<file path="src/rtl/apb_cmd_sequencer_pkg.sv">
// Shared types and constants for the APB command sequencer: FSM states and
// peripheral select encodings.
package apb_cmd_sequencer_pkg;

  typedef enum logic [1:0] {
    ST_IDLE   = 2'd0,
    ST_SETUP  = 2'd1,
    ST_ACCESS = 2'd2,
    ST_RESP   = 2'd3
  } seq_state_e;

  localparam logic [1:0] PSEL_IDLE = 2'd0;
  localparam logic [1:0] PSEL_GPIO = 2'd1;
  localparam logic [1:0] PSEL_UART = 2'd2;

  function automatic logic sel_is_valid(input logic [1:0] sel);
    return (sel == PSEL_GPIO) || (sel == PSEL_UART);
  endfunction

endpackage

</file>
<file path="src/rtl/apb_cmd_fifo.sv">
// Synchronous command FIFO with full/empty flags; power-of-2 depth so the
// pointers wrap naturally.
module apb_cmd_fifo #(
  parameter int WIDTH = 8,
  parameter int DEPTH = 4
) (
  input  logic             pclk,
  input  logic             reset,
  input  logic             push,
  input  logic             pop,
  input  logic [WIDTH-1:0] wdata,
  output logic [WIDTH-1:0] rdata,
  output logic             full,
  output logic             empty
);

  localparam int PTR_W = (DEPTH > 1) ? $clog2(DEPTH) : 1;
  localparam int CNT_W = $clog2(DEPTH + 1);

  logic [WIDTH-1:0] mem_q [DEPTH];
  logic [WIDTH-1:0] mem_d [DEPTH];
  logic [PTR_W-1:0] wr_ptr_q, wr_ptr_d;
  logic [PTR_W-1:0] rd_ptr_q, rd_ptr_d;
  logic [CNT_W-1:0] count_q, count_d;
  logic             do_push;
  logic             do_pop;

  assign full    = (count_q == CNT_W'(DEPTH));
  assign empty   = (count_q == '0);
  // A full FIFO refuses the push even when the head leaves in the same cycle.
  assign do_push = push && !full;
  assign do_pop  = pop && !empty;
  assign rdata   = mem_q[rd_ptr_q];

  always_comb begin
    mem_d    = mem_q;
    wr_ptr_d = wr_ptr_q;
    rd_ptr_d = rd_ptr_q;
    count_d  = count_q;
    if (do_push) begin
      mem_d[wr_ptr_q] = wdata;
      wr_ptr_d        = wr_ptr_q + 1'b1;
    end
    if (do_pop) begin
      rd_ptr_d = rd_ptr_q + 1'b1;
    end
    case ({do_push, do_pop})
      2'b10:   count_d = count_q + 1'b1;
      2'b01:   count_d = count_q - 1'b1;
      default: count_d = count_q;
    endcase
  end

  always_ff @(posedge pclk) begin
    if (reset) begin
      wr_ptr_q <= '0;
      rd_ptr_q <= '0;
      count_q  <= '0;
    end else begin
      wr_ptr_q <= wr_ptr_d;
      rd_ptr_q <= rd_ptr_d;
      count_q  <= count_d;
    end
    mem_q <= mem_d;
  end

endmodule

</file>
<file path="src/rtl/apb_cmd_sequencer.sv">
// Host command front end for the APB bridge: queues commands, runs one
// SETUP/ACCESS transfer at a time and returns the result on a valid/ready port.
// state  | meaning
// IDLE   | waiting for a queued command
// SETUP  | one-cycle bridge setup phase
// ACCESS | penable high, waiting for pready or timeout
// RESP   | response held until the host takes it
module apb_cmd_sequencer
  import apb_cmd_sequencer_pkg::*;
#(
  parameter int DEPTH   = 4,
  parameter int TIMEOUT = 16,
  parameter int ADDR_W  = 5,
  parameter int DATA_W  = 32
) (
  input  logic              pclk,
  input  logic              Reset,
  input  logic              cmd_valid,
  output logic              cmd_ready,
  input  logic              cmd_write,
  input  logic [1:0]        cmd_sel,
  input  logic [ADDR_W-1:0] cmd_addr,
  input  logic [DATA_W-1:0] cmd_wdata,
  output logic              rsp_valid,
  input  logic              rsp_ready,
  output logic [DATA_W-1:0] rsp_rdata,
  output logic              rsp_err,
  output logic              transfer,
  output logic              pwrite,
  output logic              penable,
  output logic [1:0]        Psel,
  output logic [ADDR_W-1:0] write_paddr,
  output logic [ADDR_W-1:0] apb_read_paddr,
  output logic [DATA_W-1:0] write_data,
  input  logic [DATA_W-1:0] apb_read_data_out,
  input  logic              pready
);

  localparam int CMD_W = 1 + 2 + ADDR_W + DATA_W;
  localparam int CNT_W = $clog2(TIMEOUT);

  seq_state_e        state_q, state_d;
  logic [CNT_W-1:0]  wait_cnt_q, wait_cnt_d;
  logic [DATA_W-1:0] rsp_rdata_q, rsp_rdata_d;
  logic              rsp_err_q, rsp_err_d;
  logic              transfer_q, transfer_d;
  logic              pwrite_q, pwrite_d;
  logic              penable_q, penable_d;
  logic [1:0]        psel_q, psel_d;
  logic [ADDR_W-1:0] write_paddr_q, write_paddr_d;
  logic [ADDR_W-1:0] read_paddr_q, read_paddr_d;
  logic [DATA_W-1:0] write_data_q, write_data_d;

  logic [CMD_W-1:0]  fifo_wdata;
  logic [CMD_W-1:0]  fifo_rdata;
  logic              fifo_full;
  logic              fifo_empty;
  logic              fifo_pop;
  logic              head_write;
  logic [1:0]        head_sel;
  logic [ADDR_W-1:0] head_addr;
  logic [DATA_W-1:0] head_wdata;
  logic              on_bus;

  assign fifo_wdata = {cmd_write, cmd_sel, cmd_addr, cmd_wdata};
  assign {head_write, head_sel, head_addr, head_wdata} = fifo_rdata;

  apb_cmd_fifo #(
    .WIDTH (CMD_W),
    .DEPTH (DEPTH)
  ) u_fifo (
    .pclk  (pclk),
    .reset (Reset),
    .push  (cmd_valid),
    .pop   (fifo_pop),
    .wdata (fifo_wdata),
    .rdata (fifo_rdata),
    .full  (fifo_full),
    .empty (fifo_empty)
  );

  always_comb begin
    state_d     = state_q;
    wait_cnt_d  = wait_cnt_q;
    rsp_rdata_d = rsp_rdata_q;
    rsp_err_d   = rsp_err_q;
    fifo_pop    = 1'b0;

    case (state_q)
      ST_IDLE: begin
        if (!fifo_empty) begin
          if (sel_is_valid(head_sel)) begin
            state_d = ST_SETUP;
          end else begin
            state_d     = ST_RESP;
            rsp_err_d   = 1'b1;
            rsp_rdata_d = '0;
          end
        end
      end
      ST_SETUP: begin
        state_d    = ST_ACCESS;
        wait_cnt_d = '0;
      end
      ST_ACCESS: begin
        // pready wins over the timeout on the final allowed cycle.
        if (pready) begin
          state_d     = ST_RESP;
          rsp_err_d   = 1'b0;
          rsp_rdata_d = head_write ? '0 : apb_read_data_out;
        end else if (wait_cnt_q == CNT_W'(TIMEOUT - 1)) begin
          state_d     = ST_RESP;
          rsp_err_d   = 1'b1;
          rsp_rdata_d = '0;
        end else begin
          wait_cnt_d = wait_cnt_q + 1'b1;
        end
      end
      ST_RESP: begin
        if (rsp_ready) begin
          state_d     = ST_IDLE;
          fifo_pop    = 1'b1;
          rsp_err_d   = 1'b0;
          rsp_rdata_d = '0;
        end
      end
      default: state_d = ST_IDLE;
    endcase

    // Bus registers are loaded with the values for the state being entered.
    on_bus        = (state_d == ST_SETUP) || (state_d == ST_ACCESS);
    transfer_d    = on_bus;
    penable_d     = (state_d == ST_ACCESS);
    psel_d        = on_bus ? head_sel : PSEL_IDLE;
    pwrite_d      = on_bus && head_write;
    write_paddr_d = (on_bus && head_write)  ? head_addr  : '0;
    read_paddr_d  = (on_bus && !head_write) ? head_addr  : '0;
    write_data_d  = (on_bus && head_write)  ? head_wdata : '0;
  end

  always_ff @(posedge pclk) begin
    if (Reset) begin
      state_q       <= ST_IDLE;
      wait_cnt_q    <= '0;
      rsp_rdata_q   <= '0;
      rsp_err_q     <= 1'b0;
      transfer_q    <= 1'b0;
      pwrite_q      <= 1'b0;
      penable_q     <= 1'b0;
      psel_q        <= PSEL_IDLE;
      write_paddr_q <= '0;
      read_paddr_q  <= '0;
      write_data_q  <= '0;
    end else begin
      state_q       <= state_d;
      wait_cnt_q    <= wait_cnt_d;
      rsp_rdata_q   <= rsp_rdata_d;
      rsp_err_q     <= rsp_err_d;
      transfer_q    <= transfer_d;
      pwrite_q      <= pwrite_d;
      penable_q     <= penable_d;
      psel_q        <= psel_d;
      write_paddr_q <= write_paddr_d;
      read_paddr_q  <= read_paddr_d;
      write_data_q  <= write_data_d;
    end
  end

  assign cmd_ready      = !fifo_full;
  assign rsp_valid      = (state_q == ST_RESP);
  assign rsp_rdata      = rsp_rdata_q;
  assign rsp_err        = rsp_err_q;
  assign transfer       = transfer_q;
  assign pwrite         = pwrite_q;
  assign penable        = penable_q;
  assign Psel           = psel_q;
  assign write_paddr    = write_paddr_q;
  assign apb_read_paddr = read_paddr_q;
  assign write_data     = write_data_q;

endmodule

</file>
<file path="config.mk">
export PLATFORM = ihp-sg13g2
export DESIGN_NAME = apb_cmd_sequencer
export DESIGN_NICKNAME = d
export VERILOG_FILES = /design/src/rtl/apb_cmd_sequencer_pkg.sv /design/src/rtl/apb_cmd_fifo.sv /design/src/rtl/apb_cmd_sequencer.sv
export SDC_FILE = /design/constraint.sdc
export NUM_CORES = 1
export LEC_CHECK = 0
export BUFFER_PORTS_ARGS = -buffer_cell sg13g2_buf_2
export CAP_MARGIN = 20
export CORE_ASPECT_RATIO = 2
export CORE_MARGIN = 35
export CORE_UTILIZATION = 43
export DETAILED_ROUTE_END_ITERATION = 12
export SKIP_CTS_REPAIR_TIMING = 1
export SLEW_MARGIN = 15
export SYNTH_ARGS = -nofsm -noshare
export SYNTH_HDL_FRONTEND = slang
export SYNTH_SLANG_ARGS = --single-unit
</file>
<file path="constraint.sdc">
create_clock -name pclk -period 1.6 [get_ports pclk]
set_input_delay 0.24 -clock pclk [delete_from_list [all_inputs] [get_ports pclk]]
set_output_delay 0.24 -clock pclk [all_outputs]
set_load 0.005 [all_outputs]
</file>
==> key figures, run 1 <==
Status
  – Outcome: finished clean

STA
  – Fmax: 698.0 MHz
  – Setup TNS: 0 ns
  – Tmin final: 1.433 ns
  – Max-fanout violation count: 0
  – Finish-stage setup viols: 0
  – Tcrit/Tclk final: 89.54%
  – Final hold vios: 0
  – Final Max Tran Viols: 0
  – Final WS setup: 0.1674 ns
  – Clock Skews: 0.004048 ns
  – RSZ-0062 raised after global routing: no
  – Worst slew pin tran: 0.4655 ns
  – Relative slew slack: 81.44%

Worst setup path
  – Critical Path Fanout Max: 8
  – Startpoint types: flip-flop
  – CP Data Required Time: 1.73 ns
  – Critical Path Start: u_fifo.rd_ptr_q[0]$_SDFFE_PP0P_
  – Crit Path Class: flip-flop to flip-flop
  – Setup crit end kind: flip-flop
  – R2r setup slk: 0.17 ns
  – Worst EP arrival: 1.56 ns
  – Worst flop-to-flop path startpoint: u_fifo.rd_ptr_q[0]$_SDFFE_PP0P_

Global routing
  – GRT Total Usage: 6.321%
  – Global-route wire length before repair: 62920 µm
  – Initial antenna violation count: 0
  – Largest net degree at the start of global routing: 9
  – GR Overflow Total: 0
  – Vias in the first global route: 8361

CTS
  – CTS tree: built
  – CTS Buf Count: 41
  – Clock root buffer: buf_16
  – Htree depth: 3
  – Total clock sinks: 253
  – CTS clk-pin slew, worst paths: 0.02 ns
  – Longest Clk Path Bufs: 3
  – Worst-skew pair later-pin latency: 0.26 ns

Synthesis
  – Yosys reg bits: 253
  – Post-synthesis sequential area ratio: 57.91%
  – Ys Warns: 1
  – Syn Area/Cell: 23.91 µm²
  – Syn Inst Count: 895
  – Cell area after synthesis: 0.02140 mm²
  – Yosys top cell area share: 57.91%
  – Largest area contributor in the netlist: dfrbpq_1
  – Netlist cell types: 33
  – Largest cells by area after synthesis: dfrbpq_1 (58%), mux2_1 (14%), mux4_1 (7.5%), nand2_1 (2.6%), a221oi_1 (2.4%)

Route
  – Via density: 5.677
  – DRC viols: 0
  – DRT Pass-1 Iters: 4
  – Metal4 wire len: 776 µm
  – Total Routed Length: 42510 µm
  – Highest metal used: Metal4
  – Metal2 Routed Length: 22610 µm
  – Detailed router's first-iteration violation count: 403
  – DR WL Metal3: 19130 µm
  – Vias: 7823
  – Routed Antenna Nets: 0
  – Drt wl/cell: 30.85 µm

Die
  – Die Ht: 385.5 µm
  – Die ar.: 0.08780 mm²
  – I/O pin cnt: 159
  – # rows: 82
  – Die X: 227.8 µm
  – Initial Utilization: 43.85%
  – CORE AREA: 0.04880 mm²
  – Tapcell count: 0

Cells and area
  – Fin util: 54.30%
  – Finished Cell Area: 0.02650 mm²
  – Ant. Diodes: 0
  – Area delta synth->final: 23.82%
  – Fin nets: 1456
  – Fraction of layout cells with a size suffix above 1: 17.49%

Placement
  – Placed cell area: 0.02462 mm²
  – HPWL Detailed: 33630 µm
  – Setup WS pre-CTS: 0.1594 ns
  – RePlAce Congestion: 0.5463
  – PortBufs: 158

Hold path
  – Hold WC Path Type: primary input to flip-flop
  – Hold Crit Start: apb_read_data_out[3]

Power and ir drop
  – Total power: 0.01871 W
  – Power Density: 706.2 mW/mm²
  – Max IR drop VDD: 0.005933 V
  – LEAKAGE: 1565 nW

Job
  – Max-Cap Viols: 0
-- layout by cell type, fill, tap and decap left out, drive strengths merged --
cell and instances:
buf 319, dfrbpq 253, tiehi 253, mux2 160
nand2 77, a21oi 49, mux4 42, nor3 38
a221oi 35, and2 26, or3 25, nand4 21
inv 15, nor2 11, nand3b 10, o21ai 7
nand3 7, nor2b 6, xnor2 6, xor2 5
nand2b 4, and3 3, a21o 3, or2 1
or4 1, a22oi 1
-- synthesized netlist by cell type (all sizes together) --
| library cell | instances |
|---|---|
| xor2 | 5 |
| nand3 | 7 |
| nor2b | 6 |
| dfrbpq | 253 |
| a22oi | 1 |
| a21oi | 49 |
| or3 | 25 |
| a221oi | 35 |
| mux2 | 160 |
| and2 | 26 |
| or4 | 1 |
| tiehi | 1 |
| nand2b | 4 |
| buf | 88 |
| nand3b | 10 |
| o21ai | 7 |
| and3 | 3 |
| inv | 15 |
| nor3 | 38 |
| mux4 | 42 |
| xnor2 | 6 |
| nand4 | 21 |
| nand2 | 77 |
| or2 | 1 |
| a21o | 3 |
| nor2 | 11 |
-- layout make-up --
class	count	area [µm²]
inverter	15	83.46
timing repair buffer	277	2426
multi-input combinational	538	7876
fill	2592	22300
tie	253	1836
clock buffer	42	1883
sequential	253	12390
-- sequential cells by signal, summed over array words and instances (netlist names), 3 cells and up --
name,cells
rsp_rdata,32
u_fifo.mem_q,160
u_fifo.count_q,3
write_data,32
apb_read_paddr,5
write_paddr,5
wait_cnt_q,4
-- power breakdown --
| group | switching [W] | internal [W] | total, W |
|---|---|---|---|
| clock network | 0.00187 | 0.00377 | 0.00564 |
| logic | 0.000930 | 0.00118 | 0.00211 |
| registers | 0.000526 | 0.0104 | 0.0110 |
-- worst max-delay path, cell delays in order, from the launching register on --
cell and delay [ns]:
dfrbpq_1 0.20, buf_1 0.20, mux4_1 0.22, or4_1 0.30, buf_4 0.14, buf_2 0.13
a21oi_1 0.10
-- path summary, 6_finish.rpt --
check | endpoint | depth (start not counted)
min reg2reg | u_fifo.mem_q[73]$_DFFE_PP_ | 1
max | write_data[12]$_SDFF_PP0_ | 6
max reg2reg | write_data[12]$_SDFF_PP0_ | 6
min | rsp_rdata[3]$_SDFFE_PP0P_ | 3
-- routing by layer --
layer	up-vias	global-route usage [%]
Metal5	-	0
Metal4	0	0.08295
Metal3	111	10.04
Metal2	3497	15.70
Metal1	4215	-
-- cells by family after synthesis --
kind of cell,synth area share [%]
flops,57.91
simple gates,10.01
mux,21.04
buf+inv,5.248
compound gates,5.002
xor+xnor,0.7461
other cells,0.03391
-- metrics by stage --
stage               cells  hold slack (ns)
floorplan            1147           0.2897
global placement     1336           0.3079
detailed placement   1336           0.3097
CTS                  1378           0.1455
global route         1378           0.1574
finish               1378           0.1868
(Power assumes the default switching activity.)
==> run 2, diff against run 1 <==
--- a/config.mk
+++ b/config.mk
@@ -11,6 +11,7 @@
 export CORE_MARGIN = 35
 export CORE_UTILIZATION = 43
 export DETAILED_ROUTE_END_ITERATION = 12
+export PLACE_DENSITY = 0.66
 export SKIP_CTS_REPAIR_TIMING = 1
 export SLEW_MARGIN = 15
 export SYNTH_ARGS = -nofsm -noshare
==> constraint.sdc (replaced) <==
create_clock -name pclk -period 1.15 [get_ports pclk]
set_input_delay 0.1725 -clock pclk [delete_from_list [all_inputs] [get_ports pclk]]
set_output_delay 0.1725 -clock pclk [all_outputs]
set_load 0.005 [all_outputs]
==> key figures, run 2 (synthesis results as in run 1) <==
STA
  – Fmax: 875.0 MHz
  – Hold WS: 0.1135 ns
  – Final hold vios: 0
  – Tcrit/Tclk final: 99.38%
  – Worst slew pin tran: 0.2938 ns
  – Max-fanout violation count: 0
  – Final Max Tran Viols: 0
  – RSZ-0062 raised after global routing: yes
  – Clock Skews: 0.006622 ns
  – Tmin final: 1.143 ns
  – Finish-stage setup viols: 0
  – Relative slew slack: 88.28%

Die
  – Die Ht: 385.5 µm
  – Die ar.: 0.08780 mm²
  – CORE AREA: 0.04880 mm²
  – Tapcell count: 0
  – Initial Utilization: 43.85%
  – # rows: 82
  – I/O pin cnt: 159
  – Die X: 227.8 µm

Power and ir drop
  – Power Density: 942.6 mW/mm²
  – Internal power: 0.02188 W
  – Clock power frac: 29.6%
  – Switching share of total power: 18.08%
  – Comb pwr share: 13.6%
  – Sequential power share: 56.9%
  – NetSw: 0.004829 W
  – Max IR drop VDD: 0.009731 V
  – LEAKAGE: 1505 nW

Cells and area
  – Most frequent cells in the layout: tiehi (253), dfrbpq_1 (248), buf_2 (193), mux2_1 (160), nand2_1 (77)
  – Most common cell after layout, fill and taps aside: tiehi
  – Fraction of layout cells with a size suffix above 1: 24.25%
  – Top reg by flops: u_fifo.mem_q
  – Ant. Diodes: 0
  – Fin nets: 1517
  – Max reg flops: 160
  – Area delta synth->final: 32.43%
  – Finished Cell Area: 0.02834 mm²

Status
  – Outcome: finished clean

Route
  – Drt wl/cell: 30.39 µm
  – Total Routed Length: 43730 µm
  – Vias: 8098
  – Routed Antenna Nets: 0
  – DRC viols: 0
  – DRT Pass-1 Iters: 4
  – Via density: 5.628
  – Detailed router's first-iteration violation count: 322

Global routing
  – Global-route wire length before repair: 65030 µm
  – GR Overflow Total: 0
  – Vias in the first global route: 8690
  – Largest net degree at the start of global routing: 9
  – Initial antenna violation count: 0
  – GRT Total Usage: 6.526%

Placement
  – RePlAce Congestion: 0.5377
  – HPWL Detailed: 34260 µm
  – Placed cell area: 0.02559 mm²
  – PortBufs: 158

CTS
  – CTS tree: built
  – CTS Buf Count: 41
  – Worst-skew pair later-pin latency: 0.26 ns
  – Total clock sinks: 253
  – CTS clk-pin slew, worst paths: 0.02 ns
  – Clock root buffer: buf_16
  – Htree depth: 3
  – Longest Clk Path Bufs: 3

Job
  – Max-Cap Viols: 0

Worst setup path
  – Critical Path Fanout Max: 6
  – Startpoint types: flip-flop
  – Worst EP arrival: 1.27 ns
  – Crit Path Class: flip-flop to flip-flop
  – Setup crit end kind: flip-flop
  – CP Data Required Time: 1.28 ns

Hold path
  – Hold WC Path Type: primary input to flip-flop
[run 2: cell count changes in the layout (fill, tap and decap cells not counted), moves of 9 or more]
cell | before | now
a21oi_1 | 48 | 22
a21oi_2 | 1 | 27
buf_1 | 85 | 72
buf_16 | 41 | 53
buf_2 | 183 | 193
buf_4 | 7 | 16
buf_8 | 3 | 46
[run 2: per-layer routing]
metal   global-route usage (%)  wire length, µm
Metal5                       0                0
Metal3                   10.20            19330
Metal4                       0             1145
Metal2                   16.50            23260
[run 2: cell type report]
| class | instances | area (µm²) |
|---|---|---|
| Fill cell | 2444 | 20460 |
| Sequential cell | 253 | 12400 |
| Multi-Input combinational cell | 538 | 8023 |
| Timing Repair Buffer | 338 | 4111 |
| Clock buffer | 42 | 1883 |
| Tie cell | 253 | 1836 |
| Inverter | 15 | 83.46 |
[run 2: path summary, 6_finish.rpt]
path                                                  start                          to  slack, ns  cells past startpoint
worst max-delay path            u_fifo.mem_q[157]$_DFFE_PP_   write_paddr[4]$_SDFF_PP0_      0.007                      6
worst min-delay path                   apb_read_data_out[9]   rsp_rdata[9]$_SDFFE_PP0P_       0.11                      3
worst max register to register  u_fifo.mem_q[157]$_DFFE_PP_   write_paddr[4]$_SDFF_PP0_      0.007                      6
worst min register to register   wait_cnt_q[1]$_SDFFE_PP0P_  wait_cnt_q[1]$_SDFFE_PP0P_       0.31                      2
[run 2: critical path, cell delays in order (launching register included)]
cell      delay, ns
dfrbpq_1       0.18
xnor2_1        0.11
mux4_1         0.21
or4_1          0.22
buf_8          0.12
buf_16         0.08
a21oi_2        0.09
[run 2: stage by stage]
step | TNS [ns] | power (W) | worst slack [ns] | utilization [%] | cells
after global routing | -1.975 | 0.02764 | -0.05969 | 58.08 | 1439
final | 0 | 0.02671 | 0.007126 | 58.08 | 1439
after CTS | -4.002 | 0.02661 | -0.09606 | 56.30 | 1422
after detailed placement | -2.785 | 0.01866 | -0.08218 | 52.44 | 1380
after global placement | -1.253 | 0.01855 | -0.05196 | 52.44 | 1380
after floorplan | 0 | 0.01725 | 0.02474 | - | 1147
[run 2: power groups by stage]
stage	Clock, W	Combinational [W]	Sequential, W
6_report	0.00790	0.00363	0.0152
5_1_grt	0.00833	0.00397	0.0153
4_1_cts	0.00801	0.00340	0.0152
3_5_place_dp	0	0.00337	0.0153
3_3_place_gp	0	0.00331	0.0152
2_1_floorplan	0	0.00222	0.0150
==> run 3, diff against run 2 <==
--- a/config.mk
+++ b/config.mk
@@ -11,9 +11,10 @@
 export CORE_MARGIN = 35
 export CORE_UTILIZATION = 43
 export DETAILED_ROUTE_END_ITERATION = 12
-export PLACE_DENSITY = 0.66
+export PLACE_DENSITY = 0.67
 export SKIP_CTS_REPAIR_TIMING = 1
 export SLEW_MARGIN = 15
 export SYNTH_ARGS = -nofsm -noshare
 export SYNTH_HDL_FRONTEND = slang
+export SYNTH_HIERARCHICAL = 1
 export SYNTH_SLANG_ARGS = --single-unit
==> key figures, run 3 <==
Synthesis
  – Post-synthesis sequential area ratio: 62.17%
  – Yosys top cell area share: 62.17%
  – Syn Area/Cell: 25.36 µm²
  – Ys Warns: 4
  – Cell area after synthesis: 0.01994 mm²
  – Largest area contributor in the netlist: dfrbpq_1
  – Synth Flop Type: dfrbpq_1
  – Netlist cell types: 34
  – Top cells by count, synth: dfrbpq_1 (253), mux2_1 (162), nand2_1 (77)
  – Yosys reg bits: 253
  – Syn Inst Count: 786
  – Most common cell in the netlist: dfrbpq_1
  – Largest cells by area after synthesis: dfrbpq_1 (62%), mux2_1 (15%), mux4_1 (7.6%), nand2_1 (2.8%), buf_8 (2.4%)

STA
  – Final WS setup: -0.2845 ns
  – Finish-stage setup viols: 181
  – Fmax: 697.1 MHz
  – RSZ-0062 raised after global routing: yes
  – Final Max Tran Viols: 0
  – Final hold vios: 0
  – Tcrit/Tclk final: 124.7%
  – Max-fanout violation count: 0
  – Clock Skews: 0.004167 ns
  – Worst slew pin tran: 0.4588 ns
  – Relative slew slack: 81.70%
  – Tmin final: 1.434 ns

Job
  – Max-Cap Viols: 0

Route
  – Total Routed Length: 37500 µm
  – Detailed router's first-iteration violation count: 216
  – Routed Antenna Nets: 0
  – DRC viols: 0
  – Vias: 6844
  – DRT Pass-1 Iters: 4
  – Drt wl/cell: 28.33 µm
  – Via density: 5.169

Die
  – # rows: 79
  – I/O pin cnt: 159
  – Die X: 222.3 µm
  – Die ar.: 0.08324 mm²
  – Initial Utilization: 43.88%
  – CORE AREA: 0.04544 mm²
  – Die Ht: 374.5 µm
  – Tapcell count: 0

Cells and area
  – Top reg by flops: u_fifo/mem_q
  – Ant. Diodes: 0
  – Most common cell after layout, fill and taps aside: tiehi
  – Area delta synth->final: 32.44%
  – Most frequent cells in the layout: tiehi (253), dfrbpq_1 (250), buf_2 (172), mux2_1 (162), nand2_1 (77)
  – Storage cell area: 0.01240 mm²
  – Finished Cell Area: 0.02641 mm²
  – Fraction of layout cells with a size suffix above 1: 22.66%
  – Fin nets: 1402
  – Footprint of the multi-input gates: 0.006566 mm²
  – Fin util: 58.11%
  – Filler cell count: 2246
  – Max reg flops: 160

Worst setup path
  – Setup crit end kind: flip-flop
  – Worst EP arrival: 1.57 ns
  – Worst-path cell chain: mux4_1 -> xnor2_1 -> a221oi_1 -> xor2_1 -> buf_4 -> buf_8 -> nor2_1
  – Critical-path top delay cell: mux4_1
  – Crit Path Class: flip-flop to flip-flop
  – CP Buf/Inv Count: 2
  – CP top delay family: XOR/XNOR gates
  – Critical Path Max Stage Delay: 0.25 ns
  – CP Data Required Time: 1.29 ns
  – Critical Path Fanout Max: 8
  – Startpoint types: flip-flop

Power and ir drop
  – Power Density: 987.9 mW/mm²
  – Max IR drop VDD: 0.01549 V
  – LEAKAGE: 1399 nW

CTS
  – CTS clk-pin slew, worst paths: 0.02 ns
  – Total clock sinks: 253
  – Htree depth: 3
  – CTS tree: built
  – Longest Clk Path Bufs: 3
  – Worst-skew pair later-pin latency: 0.25 ns
  – Clock root buffer: buf_16
  – CTS Buf Count: 41

Global routing
  – Global-route wire length before repair: 55070 µm
  – GRT Total Usage: 5.831%
  – GRT Metal4 Usage: 0%
  – Grt Metal3 use: 9.540%
  – GRT Metal2 Usage: 14.17%
  – Grt peak-use layer: Metal2
  – Initial antenna violation count: 0
  – Largest net degree at the start of global routing: 9
  – Vias in the first global route: 7499
  – GR Overflow Total: 0

Placement
  – Placed cell area: 0.02398 mm²
  – RePlAce Congestion: 0.5583
  – PortBufs: 158
  – Setup WS pre-CTS: -0.3039 ns
  – HPWL Detailed: 29210 µm

Status
  – Outcome: finished with violations
  – Violated checks: setup timing

Hold path
  – Hold WC Path Type: primary input to flip-flop
## run 3: changes by cell type after synthesis, moves of 20 or more
| cell | delta |
|---|---|
| nand4_1 | -20 |
| buf_2 | -24 |
| a221oi_1 | -33 |
| a21oi_1 | -43 |
| nor3_1 | -30 |
| inv_1 | +25 |
| or3_1 | -25 |
| o21ai_1 | +32 |
| and2_1 | -23 |
| nor2_1 | +44 |
## run 3: through the flow
stage	hold WS, ns	std cells	setup TNS (ns)	power [W]
finish	0.07738	1324	-20.30	0.02609
floorplan	0.2681	1037	-14.64	0.01699
detailed placement	0.2883	1256	-27.60	0.01813
global placement	0.2876	1256	-23.30	0.01804
global route	0.03068	1324	-39.11	0.02695
CTS	0.03289	1298	-30.03	0.02600
## run 3: logic make-up (layout without fill, tap and decap cells)
kind of cell,after synthesis,after routing,synth area share [%]
compound gates,50,50,2.384
xor+xnor,7,7,0.5096
buf+inv,93,380,5.160
flops,253,253,62.17
mux,202,202,22.39
other cells,2,253,0.07281
simple gates,179,179,7.317
## run 3: layout make-up
| type | instances | share of cell area (%) |
|---|---|---|
| Multi-Input combinational cell | 438 | 24.87 |
| Clock buffer | 42 | 7.133 |
| Tie cell | 253 | 6.954 |
| Timing Repair Buffer | 299 | 13.28 |
| Sequential cell | 253 | 46.96 |
| Inverter | 39 | 0.8040 |
## run 3: final timing paths
path	endpoint	depth (start not counted)	startpoint	slack [ns]
worst max-delay path	write_data[12]$_SDFF_PP0_	7	u_fifo/rd_ptr_q[0]$_SDFFE_PP0P_	-0.28
worst min-delay path	rsp_rdata[4]$_SDFFE_PP0P_	3	apb_read_data_out[4]	0.08
worst max register to register	write_data[12]$_SDFF_PP0_	7	u_fifo/rd_ptr_q[0]$_SDFFE_PP0P_	-0.28
worst min register to register	rsp_rdata[7]$_SDFFE_PP0P_	2	rsp_rdata[7]$_SDFFE_PP0P_	0.30
## run 3: power by group
part,switching [W],internal [W]
combinational,0.00117,0.00198
clock,0.00257,0.00525
sequential,0.000627,0.0145
total,0.00436,0.0217
## run 3: per-layer routing
metal   vias up  wire length (µm)
Metal1     3791                 -
Metal2     3020             19990
Metal4        0               331
Metal3       33             17190
Metal5        -                 0
## run 3: worst min-delay path: cells and delay by family
family                 cells  cell delay, ns
and+or+nand+nor            1            0.03
buffers and inverters      1            0.06
AOI/OAI and AO/OA          1            0.04
